File: config.mk
export PLATFORM = ihp-sg13g2
export DESIGN_NAME = serial_addsub_param
export DESIGN_NICKNAME = d
export VERILOG_FILES = /design/src/rtl/serial_addsub_param.sv
export SDC_FILE = /design/constraint.sdc
export NUM_CORES = 1
export LEC_CHECK = 0
export ABC_AREA = 1
export BUFFER_PORTS_ARGS = -buffer_cell sg13g2_buf_4
export CAP_MARGIN = 20
export CORE_UTILIZATION = 50
export DETAILED_ROUTE_END_ITERATION = 16
export GPL_TIMING_DRIVEN = 0
export HOLD_SLACK_MARGIN = 0.1
export PLACE_DENSITY = 0.74
export SETUP_SLACK_MARGIN = 0.2
export SLEW_MARGIN = 30
export SYNTH_ARGS = -nofsm -noshare
export SYNTH_HDL_FRONTEND = slang
export SYNTH_SLANG_ARGS = --single-unit
File: constraint.sdc
create_clock -name clk -period 1.85 [get_ports clk]
set_clock_uncertainty 0.15 [all_clocks]
set_input_delay 0.0925 -clock clk [delete_from_list [all_inputs] [get_ports clk]]
set_output_delay 0.0925 -clock clk [all_outputs]
set_load 0.01 [all_outputs]
File: src/rtl/serial_addsub_param.sv
// serial_addsub_param: multi-bit-per-cycle serial adder/subtractor
// Successor to the 8-bit bit-serial adder; LSB-first, DIGIT bits per cycle.
//
// Purpose
//   Adds or subtracts two WIDTH-bit operands in WIDTH/DIGIT cycles, one
//   DIGIT-bit slice per cycle, with carry-in for multi-word chaining and
//   signed-overflow detection. Valid/ready handshake on both sides.
//
// Parameters
//   WIDTH      operand/result width (WIDTH % DIGIT == 0)
//   DIGIT      bits processed per RUN cycle (1..WIDTH)
//
// Ports
//   clk        clock, rising edge
//   rst        asynchronous active-high reset
//   in_valid   operands/mode/cin valid
//   in_ready   operands accepted this cycle (IDLE only)
//   a, b       operands
//   sub        0: a+b+cin, 1: a-b (cin ignored)
//   cin        carry-in for add mode
//   abort      synchronous abort back to IDLE, clears result
//   out_valid  result valid (DONE)
//   out_ready  downstream takes the result
//   sum        result, modulo 2^WIDTH
//   cout       carry-out; in sub mode 1 means no borrow
//   ovf        signed overflow

module serial_addsub_param #(
   parameter int WIDTH = 16,
   parameter int DIGIT = 2
) (
   input  logic             clk,
   input  logic             rst,
   input  logic             in_valid,
   output logic             in_ready,
   input  logic [WIDTH-1:0] a,
   input  logic [WIDTH-1:0] b,
   input  logic             sub,
   input  logic             cin,
   input  logic             abort,
   output logic             out_valid,
   input  logic             out_ready,
   output logic [WIDTH-1:0] sum,
   output logic             cout,
   output logic             ovf
);

   localparam int NSLICE = WIDTH / DIGIT;
   localparam int CNT_W  = $clog2(NSLICE) + 1;
   localparam logic [CNT_W-1:0] LAST = CNT_W'(NSLICE - 1);

   typedef enum logic [1:0] {
      IDLE = 2'd0,
      RUN  = 2'd1,
      DONE = 2'd2
   } state_t;

   state_t state, state_nx;

   logic [WIDTH-1:0] a_reg;
   logic [WIDTH-1:0] b_reg;
   logic             carry;
   logic [CNT_W-1:0] count;

   logic             accept;
   logic             last_slice;

   logic [DIGIT:0]   c;
   logic [DIGIT-1:0] s;
   logic [WIDTH-1:0] slice_ext;
   logic [WIDTH-1:0] sum_shift;

   assign accept     = (state == IDLE) && in_valid && !abort;
   assign last_slice = (state == RUN) && (count == LAST);

   // Ripple across the slice; c[DIGIT-1] is the carry into the slice MSB,
   // which on the final slice is the carry into bit WIDTH-1.
   always_comb begin
      c    = '0;
      s    = '0;
      c[0] = carry;
      for (int i = 0; i < DIGIT; i++) begin
         s[i]   = a_reg[i] ^ b_reg[i] ^ c[i];
         c[i+1] = (a_reg[i] & b_reg[i]) |
                  (c[i] & (a_reg[i] ^ b_reg[i]));
      end
   end

   // New slice enters from the MSB side so after NSLICE shifts the
   // first slice has reached bit 0.
   assign slice_ext = WIDTH'(s) << (WIDTH - DIGIT);
   assign sum_shift = (sum >> DIGIT) | slice_ext;

   // State register
   always_ff @(posedge clk or posedge rst) begin
      if (rst) begin
         state <= IDLE;
      end else begin
         state <= state_nx;
      end
   end

   // Next-state logic
   always_comb begin
      state_nx = state;
      unique case (state)
         IDLE: begin
            if (accept) begin
               state_nx = RUN;
            end
         end
         RUN: begin
            if (abort) begin
               state_nx = IDLE;
            end else if (last_slice) begin
               state_nx = DONE;
            end
         end
         DONE: begin
            if (abort || out_ready) begin
               state_nx = IDLE;
            end
         end
         default: state_nx = IDLE;
      endcase
   end

   // Output logic
   always_comb begin
      in_ready  = (state == IDLE);
      out_valid = (state == DONE);
   end

   // Datapath
   always_ff @(posedge clk or posedge rst) begin
      if (rst) begin
         a_reg <= '0;
         b_reg <= '0;
         carry <= 1'b0;
         count <= '0;
         sum   <= '0;
         cout  <= 1'b0;
         ovf   <= 1'b0;
      end else begin
         unique case (state)
            IDLE: begin
               if (accept) begin
                  a_reg <= a;
                  b_reg <= sub ? ~b : b;
                  carry <= sub ? 1'b1 : cin;
                  count <= '0;
               end
            end
            RUN: begin
               if (abort) begin
                  carry <= 1'b0;
                  count <= '0;
                  sum   <= '0;
                  cout  <= 1'b0;
                  ovf   <= 1'b0;
               end else begin
                  a_reg <= a_reg >> DIGIT;
                  b_reg <= b_reg >> DIGIT;
                  carry <= c[DIGIT];
                  count <= count + 1'b1;
                  sum   <= sum_shift;
                  if (last_slice) begin
                     cout <= c[DIGIT];
                     ovf  <= c[DIGIT] ^ c[DIGIT-1];
                  end
               end
            end
            DONE: begin
               if (abort) begin
                  sum  <= '0;
                  cout <= 1'b0;
                  ovf  <= 1'b0;
               end
            end
            default: begin
               count <= '0;
            end
         endcase
      end
   end

endmodule

# Word level (Yosys, flattened, before mapping)
# Cells that the tools add are included.
[op_classes]
muxes = 29
add_sub_neg = 1
n_bitwise = 14
eq_ne = 8
reduce_logical = 14
[ops]
columns = ["cell", "n"]
rows = [
  ["16-bit two-way mux", 7],
  ["16-bit case mux with 2 select lines", 3],
  ["16-bit NOT", 1],
  ["14-bit by 16-bit bitwise OR with 16-bit output", 1],
  ["4-bit case mux with 3 select lines", 1],
  ["3-bit AND reduction", 3],
  ["1-bit two-way mux", 8],
  ["2-bit two-way mux", 4],
  ["4-bit two-way mux", 2],
  ["1-bit case mux with 2 select lines", 3],
  ["2-bit case mux with 3 select lines", 1],
  ["2-bit AND reduction", 3],
  ["1-bit XOR", 5],
  ["4-bit by 1-bit adder with 4-bit output (second input constant)", 1],
  ["1-bit bitwise AND", 4],
  ["4-bit by 3-bit equality test with 1-bit output (second input constant)", 1],
  ["2-bit by 1-bit != test with 1-bit output (second input constant)", 2],
  ["2-bit != test (second input constant)", 2],
  ["2-bit nonzero test", 2],
  ["1-bit logical AND", 3],
  ["3-bit != test (second input constant)", 1],
  ["2-bit by 1-bit equality test with 1-bit output (second input constant)", 1],
  ["2-bit equality test (second input constant)", 1],
  ["2-bit logical NOT", 1],
  ["other kinds (4)", 5],
]
[word_totals]
output_inout_bits = 20
word_cells = 74
reg_bits = 57

# Longest topological paths before layout
# Gate-level depths: netlist of the first run.
[depth]
depth_word = 9
ltp_mapped = 9

# Worst setup path before layout of the first run
# Ideal clock, no wire load.
[synth_path]
path_kind = "register to register"
from = "register state[0]"
to = "register b_reg[11]"
slack_ps = 729
setup_ps = 128
path_stages_with_launch = 9
synth_period_minus_slack_ps = 1121
arrival_ps = 843
n_path_buf = 3
path_cell_list = "dfrbpq_1 nor2_1 nand3_1 buf_2 nand2_2 buf_8 buf_4 nand2_1 o21ai_1"
[synth_between]
elab_chain_len = 5
[synth_rtl]
columns = ["item", "line", "source"]
rows = [
  ["from (decl)", "58", "state_t state, state_nx;"],
  ["from (signal assigned)", "99", "state <= state_nx;"],
  ["2-bit logical NOT *", "-", ""],
  ["named net in_ready", "35", "output logic in_ready,"],
  ["1-bit logical AND (2 in a row)", "73", "assign accept = (state == IDLE) && in_valid && !abort;"],
  ["2-bit by 1-bit != test with 1-bit output (no line)", "-", ""],
  ["3-bit AND reduction (no line)", "-", ""],
  ["to (signal assigned)", "149", "b_reg <= sub ? ~b : b;"],
  ["to (signal assigned)", "163", "b_reg <= b_reg >> DIGIT;"],
  ["to (decl)", "61", "logic [WIDTH-1:0] b_reg;"],
]
# Mark *: on every way through the listed nets, which the timed path passes. The rest lies on a longest branch.
# A chain may end at the register's enable or synchronous reset.

# Final worst setup path of the first run
[layout_path]
from = "register state[0]"
to = "register a_reg[15]"
[layout_between]
elab_chain_len = 5
[layout_rtl]
columns = ["item", "line", "source"]
rows = [
  ["2-bit logical NOT", "73, 145", ""],
  ["1-bit logical AND (2 in a row)", "73", ""],
  ["2-bit by 1-bit != test with 1-bit output (no line)", "-", ""],
  ["3-bit AND reduction (no line)", "-", ""],
  ["to (signal assigned)", "162", "a_reg <= a_reg >> DIGIT;"],
  ["to (decl)", "60", "logic [WIDTH-1:0] a_reg;"],
]
# Parallel ways exist; a longest one is shown, timed or not.

==> results of run 1 <==
[through the flow]
stage	power, W	worst slack, ns	cell area, um^2
floorplan	0.00253	0.400	5260
global placement	0.00275	-0.0491	6090
detailed placement	0.00279	0.203	6270
CTS	0.00390	0.286	7490
global route	0.00407	0.215	7490
finish	0.00389	0.317	7490
[routing by layer]
| metal | routed length [um] | share of wire | global-route usage | vias up |
|---|---|---|---|---|
| Metal4 | 366 | 0.031 | 0 | 8 |
| Metal2 | 6430 | 0.55 | 0.240 | 1241 |
| Metal3 | 4860 | 0.42 | 0.126 | 84 |
| Metal5 | 23 | 0.0020 | 0 | - |
| Metal1 | - | - | - | 1480 |
[worst paths after layout]
check,startpoint,cells after the start,slack (ns),end
setup / recovery,state[0],9,0.32,a_reg[15]
max in group asynchronous,rst,5,0.82,b_reg[14]
min in group asynchronous,rst,4,0.41,sum[6]
hold / removal,count[2],2,0.15,count[2]
hold reg to reg,count[2],2,0.15,count[2]
setup reg to reg,state[0],9,0.32,a_reg[15]
[report_power, final]
part | internal [W] | switching, W
sequential | 0.00205 | 0.0000822
combinational | 0.000352 | 0.000378
clock | 0.000661 | 0.000372
[cells in the final DEF, fill, tap and decap left out]
cell / Yosys / layout
buf_2: 7 / 9
buf_8: 2 / 18
buf_4: 1 / 59
a22oi_1: 4 / 4
mux2_1: 2 / 2
dfrbpq_1: 57 / 57
xnor2_1: 9 / 9
nor2b_1: 1 / 1
dlygate4sd3_1: 0 / 48
inv_1: 47 / 54
buf_1: 7 / 31
nand2b_1: 14 / 14
nand2_1: 69 / 69
nand2_2: 5 / 5
xor2_1: 2 / 2
nor2_1: 17 / 17
a21oi_1: 15 / 15
o21ai_1: 65 / 65
inv_2: 2 / 2
nand3_1: 24 / 24
nor2_2: 2 / 2
[cell families after synthesis]
group,synth area share
AOI/OAI and AO/OA,0.146
DFF,0.531
muxes,0.00690
and+or+nand+nor,0.200
xor gates and xnor gates,0.0304
buffers and inverters,0.0849
[area by class of cell]
class / count / share of cell area
multi-input combinational: 229 / 0.270
timing repair buffer: 131 / 0.241
inverter: 49 / 0.0361
clock inverter: 7 / 0.00509
buffer: 17 / 0.0235
sequential: 57 / 0.373
clock buffer: 17 / 0.0523
[repair_timing]
action                                 in CTS  in global routing
endpoints found under the hold margin      55                  0
cloned                                      0                  0
hold buffers                               48                  0
setup endpoints to repair                   1                  7
resized for setup                           1                  1
setup buffers                               0                  0
[worst max-delay path, cell delays in order (launching register included)]
cell	delay (ns)
dfrbpq_1	0.20
nor2_1	0.13
nand3_1	0.10
buf_2	0.15
nand2_2	0.06
buf_8	0.08
buf_2	0.13
buf_2	0.12
buf_1	0.19
o21ai_1	0.10
==> results.md, run 1 <==
- Crit-path max FO: 8
- Max Freq: 652 MHz
- IO Port Bufs: 57
- Crit Path Category: flop to flop
- Die area: 0.0189 mm^2
- Syn-to-layout area delta: 42.5%
- Distinct cells, synth: 20
- Sum Neg Setup Slack: 0 ns
- Largest net degree at the start of global routing: 17
- Post-synthesis sequential area ratio: 0.531
- Die width: 138 um
- Initial drt markers: 193
- Synth area leaders: dfrbpq_1 53%, o21ai_1 11%, nand2_1 9.5%, inv_1 4.9%, nand3_1 4.1%
- Global-route wire length before repair: 18.5 mm
- Yosys top cell by area: dfrbpq_1
- Final count of pins violating max slew: 0
- Startpoint types: flop
- Clock-pin slew on the worst setup and hold paths: 0.03 ns
- Yosys top cell area share: 0.531
- Synth Warn #: 1
- GRT Total Usage: 0.0878
- Post-synth top cells: 69 x nand2_1, 65 x o21ai_1, 57 x dfrbpq_1
- Synthesized area per cell: 14.9 um^2
- Post-DP HPWL: 8.37 mm
- Initial core utilization: 0.523
- Hold Crit Class: flop to flop
- Final hold vios: 0
- Setup violators final: 0
- Detail Route Antenna Nets: 0
- CTS tree: done
- Nets: 541
- Root buffer cell: buf_4
- Gate Count Post-Synth: 352
- Final min period: ~1.5 ns
- Pwr Density: approximately 520 mW/mm^2
- Slew @ Worst Pin: 0.255 ns
- Dpl cells: 435
- Register area: 0.00279 mm^2
- Max clock buf depth: 2
- Vias post-DR: 2813
- Core footprint: 0.0100 mm^2
- FP Rows: 26
- N_diodes: 0
- 1st-pass router iterations: 4
- Count leader, synth: nand2_1
- Multi-input gate area: roughly 0.0020 mm^2
- Fillers: 424
- I/O pins: 59
- Worst EP required: 1.90 ns
- Mapped cell area: 0.00526 mm^2
- TritonCTS Buffers: 17
- Routability congestion estimate: just under 0.5
- RSZ-0062 raised after global routing: no
- Max_cap viols: 0
- Wirelength per Cell: 23.0 um
- Clock Latency Late Sink: 0.33 ns
- Clock Sinks: 57
- Mapped Nets: 391
- Failing checks: max-fanout violations
- Vias in the first global route: 2904
- Critical path arrival: 1.58 ns
- CP Capture Type: flop
- Vias per cell: 5.55
- Max-fanout violation count: 1
- Share of cells above drive strength 1: 0.187
- Hold WS: 0.148 ns
- Layout Cells excl Fill: slightly above 500
- Static Leak: 230 nW
- Max VDD drop: 5.20 mV
- Congestion Overflow GR: 0
- Slew headroom: 0.898
- Core Util, Final: 0.746
- Status: finished with violations
- Initial antenna violation count: 0
- Final WL: roughly 12 mm
- Number of tapcells: 0
- Die Y: 138 um
- Drc violations: 0
- H-Tree Depth: 4
- Main flop type after synthesis: dfrbpq_1
- FF+latch count, synth: between 50 and 60
- Fin crit share: 0.829
No activity file was read; power rests on OpenSTA's default activity.
==> inputs of run 2 (changes only) <==
- ABC_AREA: 1 -> 0
- PLACE_DENSITY: 0.74 -> 0.78
- clock period: 1.85 -> 1.2 ns (I/O delays scaled with it)
==> results.md, run 2 <==
- Synth Warn #: 1 (unchanged)
- Initial core utilization: 0.517 (-0.00644)
- Yosys top cell by area: dfrbpq_1
- Initial antenna violation count: 0 (unchanged)
- Hold Crit Class: primary input to flop
- Gate Count Post-Synth: 280 (-20%)
- Largest net degree at the start of global routing: 17 (unchanged)
- Post-DP HPWL: 7.58 mm (-9.5%)
- Post-synth top cells: 57 x dfrbpq_1, 25 x a21oi_1, 25 x inv_1
- Detail Route Antenna Nets: 0 (unchanged)
- Final WL: 15.6 mm (+34%)
- Final count of pins violating max slew: 0 (unchanged)
- Worst Reg-to-Reg Cells: 9 (unchanged)
- Global-route wire length before repair: 19.9 mm (+7.5%)
- Max VDD drop: 8.02 mV (+54%)
- CP Capture Type: flop
- Nets: 487 (-10%)
- Worst hold start: abort
- Most common cell after layout, fill and taps aside: buf_4
- Critical path arrival: 1.33 ns (-0.25 ns)
- Clock Sinks: 57 (unchanged)
- Slew headroom: 0.885 (-0.0133)
- Vias post-DR: 2948 (+4.8%)
- Max Freq: 787 MHz (+21%)
- Crit-path max FO: 8 (unchanged)
- Mapped Nets: 319 (-18%)
- Static Leak: 210 nW (-8.8%)
- Crit Path Category: flop to flop
- RR Startpoint: state[0]
- H-Tree Depth: 4 (unchanged)
- Dpl cells: 362 (-17%)
- I/O pins: 59 (unchanged)
- Status: finished with violations
- Worst reg-to-reg setup slack: -0.07 ns (-0.39 ns)
- Final min period: 1.27 ns (-0.262 ns)
- Metal4 wire length: 1.39 mm (+280%)
- Root buffer cell: buf_4
- IO Port Bufs: 57 (unchanged)
- Setup WS post-layout: -0.0709 ns (-0.388 ns)
- Metal3 wire len: 5.80 mm (+19%)
- Congestion Overflow GR: 0 (unchanged)
- Final hold vios: 3 (+3)
- Fillers: 269 (-37%)
- Vias in the first global route: 2754 (-5.2%)
- Total power draw: 0.00580 W (+49%)
- TritonCTS Buffers: 17 (unchanged)
- Share of cells above drive strength 1: 0.366 (+0.179)
- Mapped cell area: 0.00512 mm^2 (-2.6%)
- Worst EP required: 1.26 ns (-0.64 ns)
- Core footprint: 0.00991 mm^2 (-1.4%)
- Drc violations: 0 (unchanged)
- Clock-pin slew on the worst setup and hold paths: 0.03 ns (about the same)
- Cts hold-fix bufs: 37 (-23%)
- Final Instance Area: 0.00842 mm^2 (+12%)
- Failing checks: negative hold slack, max-fanout violations, negative setup slack
- Commonest cells after routing, fill and taps aside: 59 x buf_4, 52 x dfrbpq_1, 40 x buf_8, 37 x dlygate4sd3_1, 31 x inv_1
- Clock Latency Late Sink: 0.33 ns (about the same)
- R2r endpoint: sum[11]
- Placed Area: 0.00615 mm^2 (-2.0%)
- Max-fanout violation count: 1 (unchanged)
- RSZ-0062 raised after global routing: yes
- Wirelength per Cell: 34.4 um (+49%)
- Max_cap viols: 0 (unchanged)
- Post-synthesis sequential area ratio: 0.545 (+0.0144)
- Die width: 136 um (-0.99%)
- Hold WS: -0.223 ns (-0.371 ns)
- Setup violators final: 33 (+33)
- Synth area leaders: dfrbpq_1 55%, mux2_1 8.5%, xnor2_1 5.7%, a21oi_1 4.4%, o21ai_1 4.3%
- Max clock buf depth: 2 (unchanged)
- Startpoint types: flop
- Hold path depth: 2 (unchanged)
- Count leader, synth: dfrbpq_1
- Synthesized area per cell: 18.3 um^2 (+22%)
- Main flop type after synthesis: dfrbpq_1
- Die area: 0.0185 mm^2 (-2.0%)
- Initial drt markers: 344 (+78%)
- Layout Cells excl Fill: 453 (-11%)
- Pwr Density: 689 mW/mm^2 (+32%)
- CTS tree: done
- N_diodes: 0 (unchanged)
- Syn-to-layout area delta: 64.4%
- Distinct cells, synth: 25 (+25%)
- Die Y: 136 um (-0.99%)
- Vias per cell: 6.51 (+17%)
- Yosys top cell area share: 0.545 (+0.0144)
- Number of tapcells: 0 (unchanged)
- FP Rows: 26 (unchanged)
- 1st-pass router iterations: 4 (unchanged)
- Slew @ Worst Pin: 0.289 ns (+0.0333 ns)
- Worst hold endpoint: state[1]
- Fin crit share: 1.06 (+0.230)
- GRT Total Usage: 0.101 (+0.0130)
- Routability congestion estimate: 0.537 (+10%)
- FF+latch count, synth: 57 (unchanged)
- Metal2 Wirelength: 8.36 mm (+30%)
## run 2: cell types whose count changed after synthesis, sizes merged, moves of 3 or more
cell | previous run | this run
xnor2 | 9 | 20
mux2 | 2 | 24
and2 | 0 | 3
a21oi | 15 | 26
o21ai | 65 | 24
inv | 49 | 25
a22oi | 4 | 19
nand2 | 74 | 23
a21o | 0 | 3
nand2b | 14 | 4
nand3 | 24 | 4
## run 2: worst max-delay path by stage
| stage | end | slack (ns) | start |
|---|---|---|---|
| 2_1_floorplan | sum[13] | 0.19 | state[0] |
| 3_3_place_gp | b_reg[3] | 0.04 | rst |
| 3_5_place_dp | ovf | -0.31 | state[0] |
| 4_1_cts | sum[11] | 0.003 | state[0] |
| 5_1_grt | b_reg[11] | -0.14 | state[0] |
| 6_report | sum[11] | -0.07 | state[0] |
## run 2: worst max-delay path: stages (launching register included)
cell      delay, ns
dfrbpq_2       0.19
buf_8          0.08
buf_16         0.07
buf_1          0.09
nor2b_2        0.11
a21oi_2        0.15
buf_8          0.12
buf_16         0.08
a22oi_1        0.08
inv_1          0.04
## run 2: report_power, final
part | total [W] | internal, W | switching [W]
logic | 0.00107 | 0.000627 | 0.000441
registers | 0.00310 | 0.00294 | 0.000160
clock network | 0.00163 | 0.00102 | 0.000608
## run 2: final cells by class
type / instances / area, um^2 / share of cell area
Buffer: 18 / 464 / 0.0552
Clock buffer: 17 / 392 / 0.0466
Clock inverter: 7 / 38.1 / 0.00453
Inverter: 25 / 138 / 0.0164
Multi-Input combinational cell: 180 / 2100 / 0.250
Sequential cell: 57 / 2800 / 0.333
Timing Repair Buffer: 149 / 2480 / 0.295
## run 2: kinds of logic (layout without fill, tap and decap cells)
group                  count (synthesis)  count (layout)  share of synthesized area
buffers and inverters                 43             216                     0.0734
AO/OA/AOI/OAI                         72              72                      0.137
multiplexers                          24              24                     0.0851
XOR/XNOR                              21              21                     0.0595
AND/OR/NAND/NOR                       63              63                     0.0992
flip-flops                            57              57                      0.545
## run 2: repair_timing
item / CTS / global route
cloned: 0 / 0
endpoints found under the hold margin: 61 / 24
pin swaps: 15 / 34
gates resized for setup: 70 / 55
endpoints found under the setup margin: 59 / 59
setup buffers: 19 / 11
## run 2: through the flow
stage	setup WS (ns)	TNS [ns]	utilization
global route	-0.136	-3.85	0.850
finish	-0.0709	-0.987	0.850
detailed placement	-0.306	-11.73	0.621
floorplan	0.190	0	-
CTS	0.00314	0	0.801
global placement	0.0351	0	0.603
## run 2: layer usage
metal | vias to the layer above | track usage | share of wire
Metal1 | 1339 | - | -
Metal4 | 8 | 0.00433 | 0.089
Metal3 | 188 | 0.135 | 0.37
Metal5 | - | 0 | 0.0029
Metal2 | 1413 | 0.282 | 0.54
==> inputs of run 3 (changes only) <==
- CORE_ASPECT_RATIO: not set -> 1.25
==> results.md, run 3 (same netlist as run 2, synthesis figures left out) <==
- Share of cells above drive strength 1: 0.357 (-0.00994)
- Routability congestion estimate: 0.515 (-4.1%)
- Post-DP HPWL: 7.80 mm (+2.9%)
- N_diodes: 0 (unchanged)
- Layout Cells excl Fill: 446 (-1.5%)
- Final min period: 1.28 ns (+0.00671 ns)
- Slew @ Worst Pin: 0.267 ns (-0.0219 ns)
- Max_cap viols: 0 (unchanged)
- Placed Area: 0.00614 mm^2 (-0.24%)
- Detail Route Antenna Nets: 0 (unchanged)
- Status: finished with violations
- Initial core utilization: 0.518 (+0.000758)
- H-Tree Depth: 4 (unchanged)
- Max clock buf depth: 2 (unchanged)
- Initial drt markers: 238 (-31%)
- Vias post-DR: 2801 (-5.0%)
- Clock-pin slew on the worst setup and hold paths: 0.03 ns (about the same)
- Clock Latency Late Sink: 0.33 ns (about the same)
- Failing checks: negative hold slack, max-fanout violations, negative setup slack
- Setup violators final: 37 (+12%)
- Multi-input gate area: 0.00210 mm^2 (-0.35%)
- Setup WS post-layout: -0.0776 ns (-0.00671 ns)
- Fillers: 310 (+15%)
- GRT Total Usage: 0.101 (about the same)
- Core footprint: 0.00989 mm^2 (-0.15%)
- RSZ-0062 raised after global routing: yes
- Static Leak: 214 nW (+1.9%)
- Number of tapcells: 0 (unchanged)
- Global-route wire length before repair: 19.8 mm (-0.58%)
- Vias in the first global route: 2680 (-2.7%)
- Sum Neg Setup Slack: -1.29 ns (-0.299 ns)
- Root buffer cell: buf_4
- TritonCTS Buffers: 17 (unchanged)
- Most common cell after layout, fill and taps aside: buf_4
- Final WL: 13.6 mm (-13%)
- Register area: 0.00280 mm^2 (-0.19%)
- FP Rows: 29 (+12%)
- Max-fanout violation count: 1 (unchanged)
- Die width: 126 um (-7.8%)
- Fin crit share: 1.06 (+0.00559)
- Die area: 0.0186 mm^2 (+0.24%)
- CTS tree: done
- Vias per cell: 6.28 (-3.5%)
- Crit-path max FO: 8 (unchanged)
- Largest net degree at the start of global routing: 17 (unchanged)
- Clock Sinks: 57 (unchanged)
- Hold WS: -0.242 ns (-0.0197 ns)
- Final count of pins violating max slew: 0 (unchanged)
- Final hold vios: 4 (+1)
- Startpoint types: flop
- Dpl cells: 360 (-0.55%)
- IO Port Bufs: 57 (unchanged)
- 1st-pass router iterations: 5 (+1)
- Max Freq: 783 MHz (-0.53%)
- Max VDD drop: 5.90 mV (-26%)
- Final Instance Area: 0.00814 mm^2 (-3.3%)
- CP Capture Type: flop
- I/O pins: 59 (unchanged)
- Crit Path Category: flop to flop
- Worst EP required: 1.26 ns (about the same)
- Slew headroom: 0.894 (+0.00874)
- Nets: 472 (-3.1%)
- Syn-to-layout area delta: 59.0%
- Wirelength per Cell: 30.4 um (-12%)
- Die Y: 148 um (+8.8%)
- Hold Crit Class: primary input to flop
- Drc violations: 0 (unchanged)
- Pwr Density: 710 mW/mm^2 (+3.0%)
- Commonest cells after routing, fill and taps aside: 59 x buf_4, 55 x dfrbpq_1, 41 x buf_8, 37 x dlygate4sd3_1, 31 x inv_1
- Post-placement worst setup slack: -0.312 ns (-0.00607 ns)
- Critical path arrival: 1.34 ns (about the same)
- Cts hold-fix bufs: 37 (unchanged)
- Congestion Overflow GR: 0 (unchanged)
- Initial antenna violation count: 0 (unchanged)
-- run 3: changes by cell type in the layout (fill, tap and decap cells not counted), moves of 2 or more --
cell | previous run | this run
nand2_1 | 17 | 9
nand2_2 | 6 | 14
buf_16 | 15 | 9
a21oi_1 | 12 | 16
a21oi_2 | 14 | 10
dfrbpq_1 | 52 | 55
dfrbpq_2 | 5 | 2
buf_1 | 25 | 23
-- run 3: cell type report --
class                   count  area share
clock buffers              25      0.0553
flip-flops and latches     57       0.343
inverters                  25      0.0169
repair buffers            134       0.280
multi-input cells         180       0.257
plain buffers              18      0.0428
clock inverters             7     0.00468
-- run 3: per-stage QoR --
step,total power [W],util
detailed placement,0.00373,0.620
finish,0.00578,0.823
global placement,0.00368,0.603
global route,0.00597,0.823
CTS,0.00567,0.807
floorplan,0.00346,-
-- run 3: path summary, 6_finish.rpt --
check | slack, ns | end | cells after the start | start
worst max-delay path | -0.08 | a_reg[8] | 7 | state[0]
worst min-delay path | -0.24 | state[1] | 2 | abort
worst max register to register | -0.08 | a_reg[8] | 7 | state[0]
worst min register to register | 0.14 | a_reg[13] | 2 | a_reg[13]
max in group asynchronous | 0.40 | sum[9] | 5 | rst
min in group asynchronous | 0.16 | a_reg[7] | 4 | rst
-- run 3: critical path: stages, from the launching register on --
cell	delay [ns]
dfrbpq_1	0.18
buf_8	0.08
buf_16	0.07
o21ai_1	0.16
buf_4	0.18
buf_8	0.09
buf_16	0.07
mux2_1	0.17
-- run 3: power by group --
part | switching (W) | total [W] | internal, W
sequential | 0.000160 | 0.00310 | 0.00294
combinational | 0.000398 | 0.000971 | 0.000573
clock | 0.000616 | 0.00171 | 0.00110
-- run 3: timing repair --
item	4_1_cts	5_1_grt
pin swaps	31	7
endpoints found under the hold margin	62	25
setup buffers	13	4
gates resized for setup	93	19
setup endpoints to repair	59	59
-- run 3: routing by layer --
metal	up-vias	GRT usage	wire, um
Metal1	1309	-	-
Metal2	1338	0.299	7790
Metal3	154	0.123	4720
Metal4	0	0.00487	1050
Metal5	-	0	0
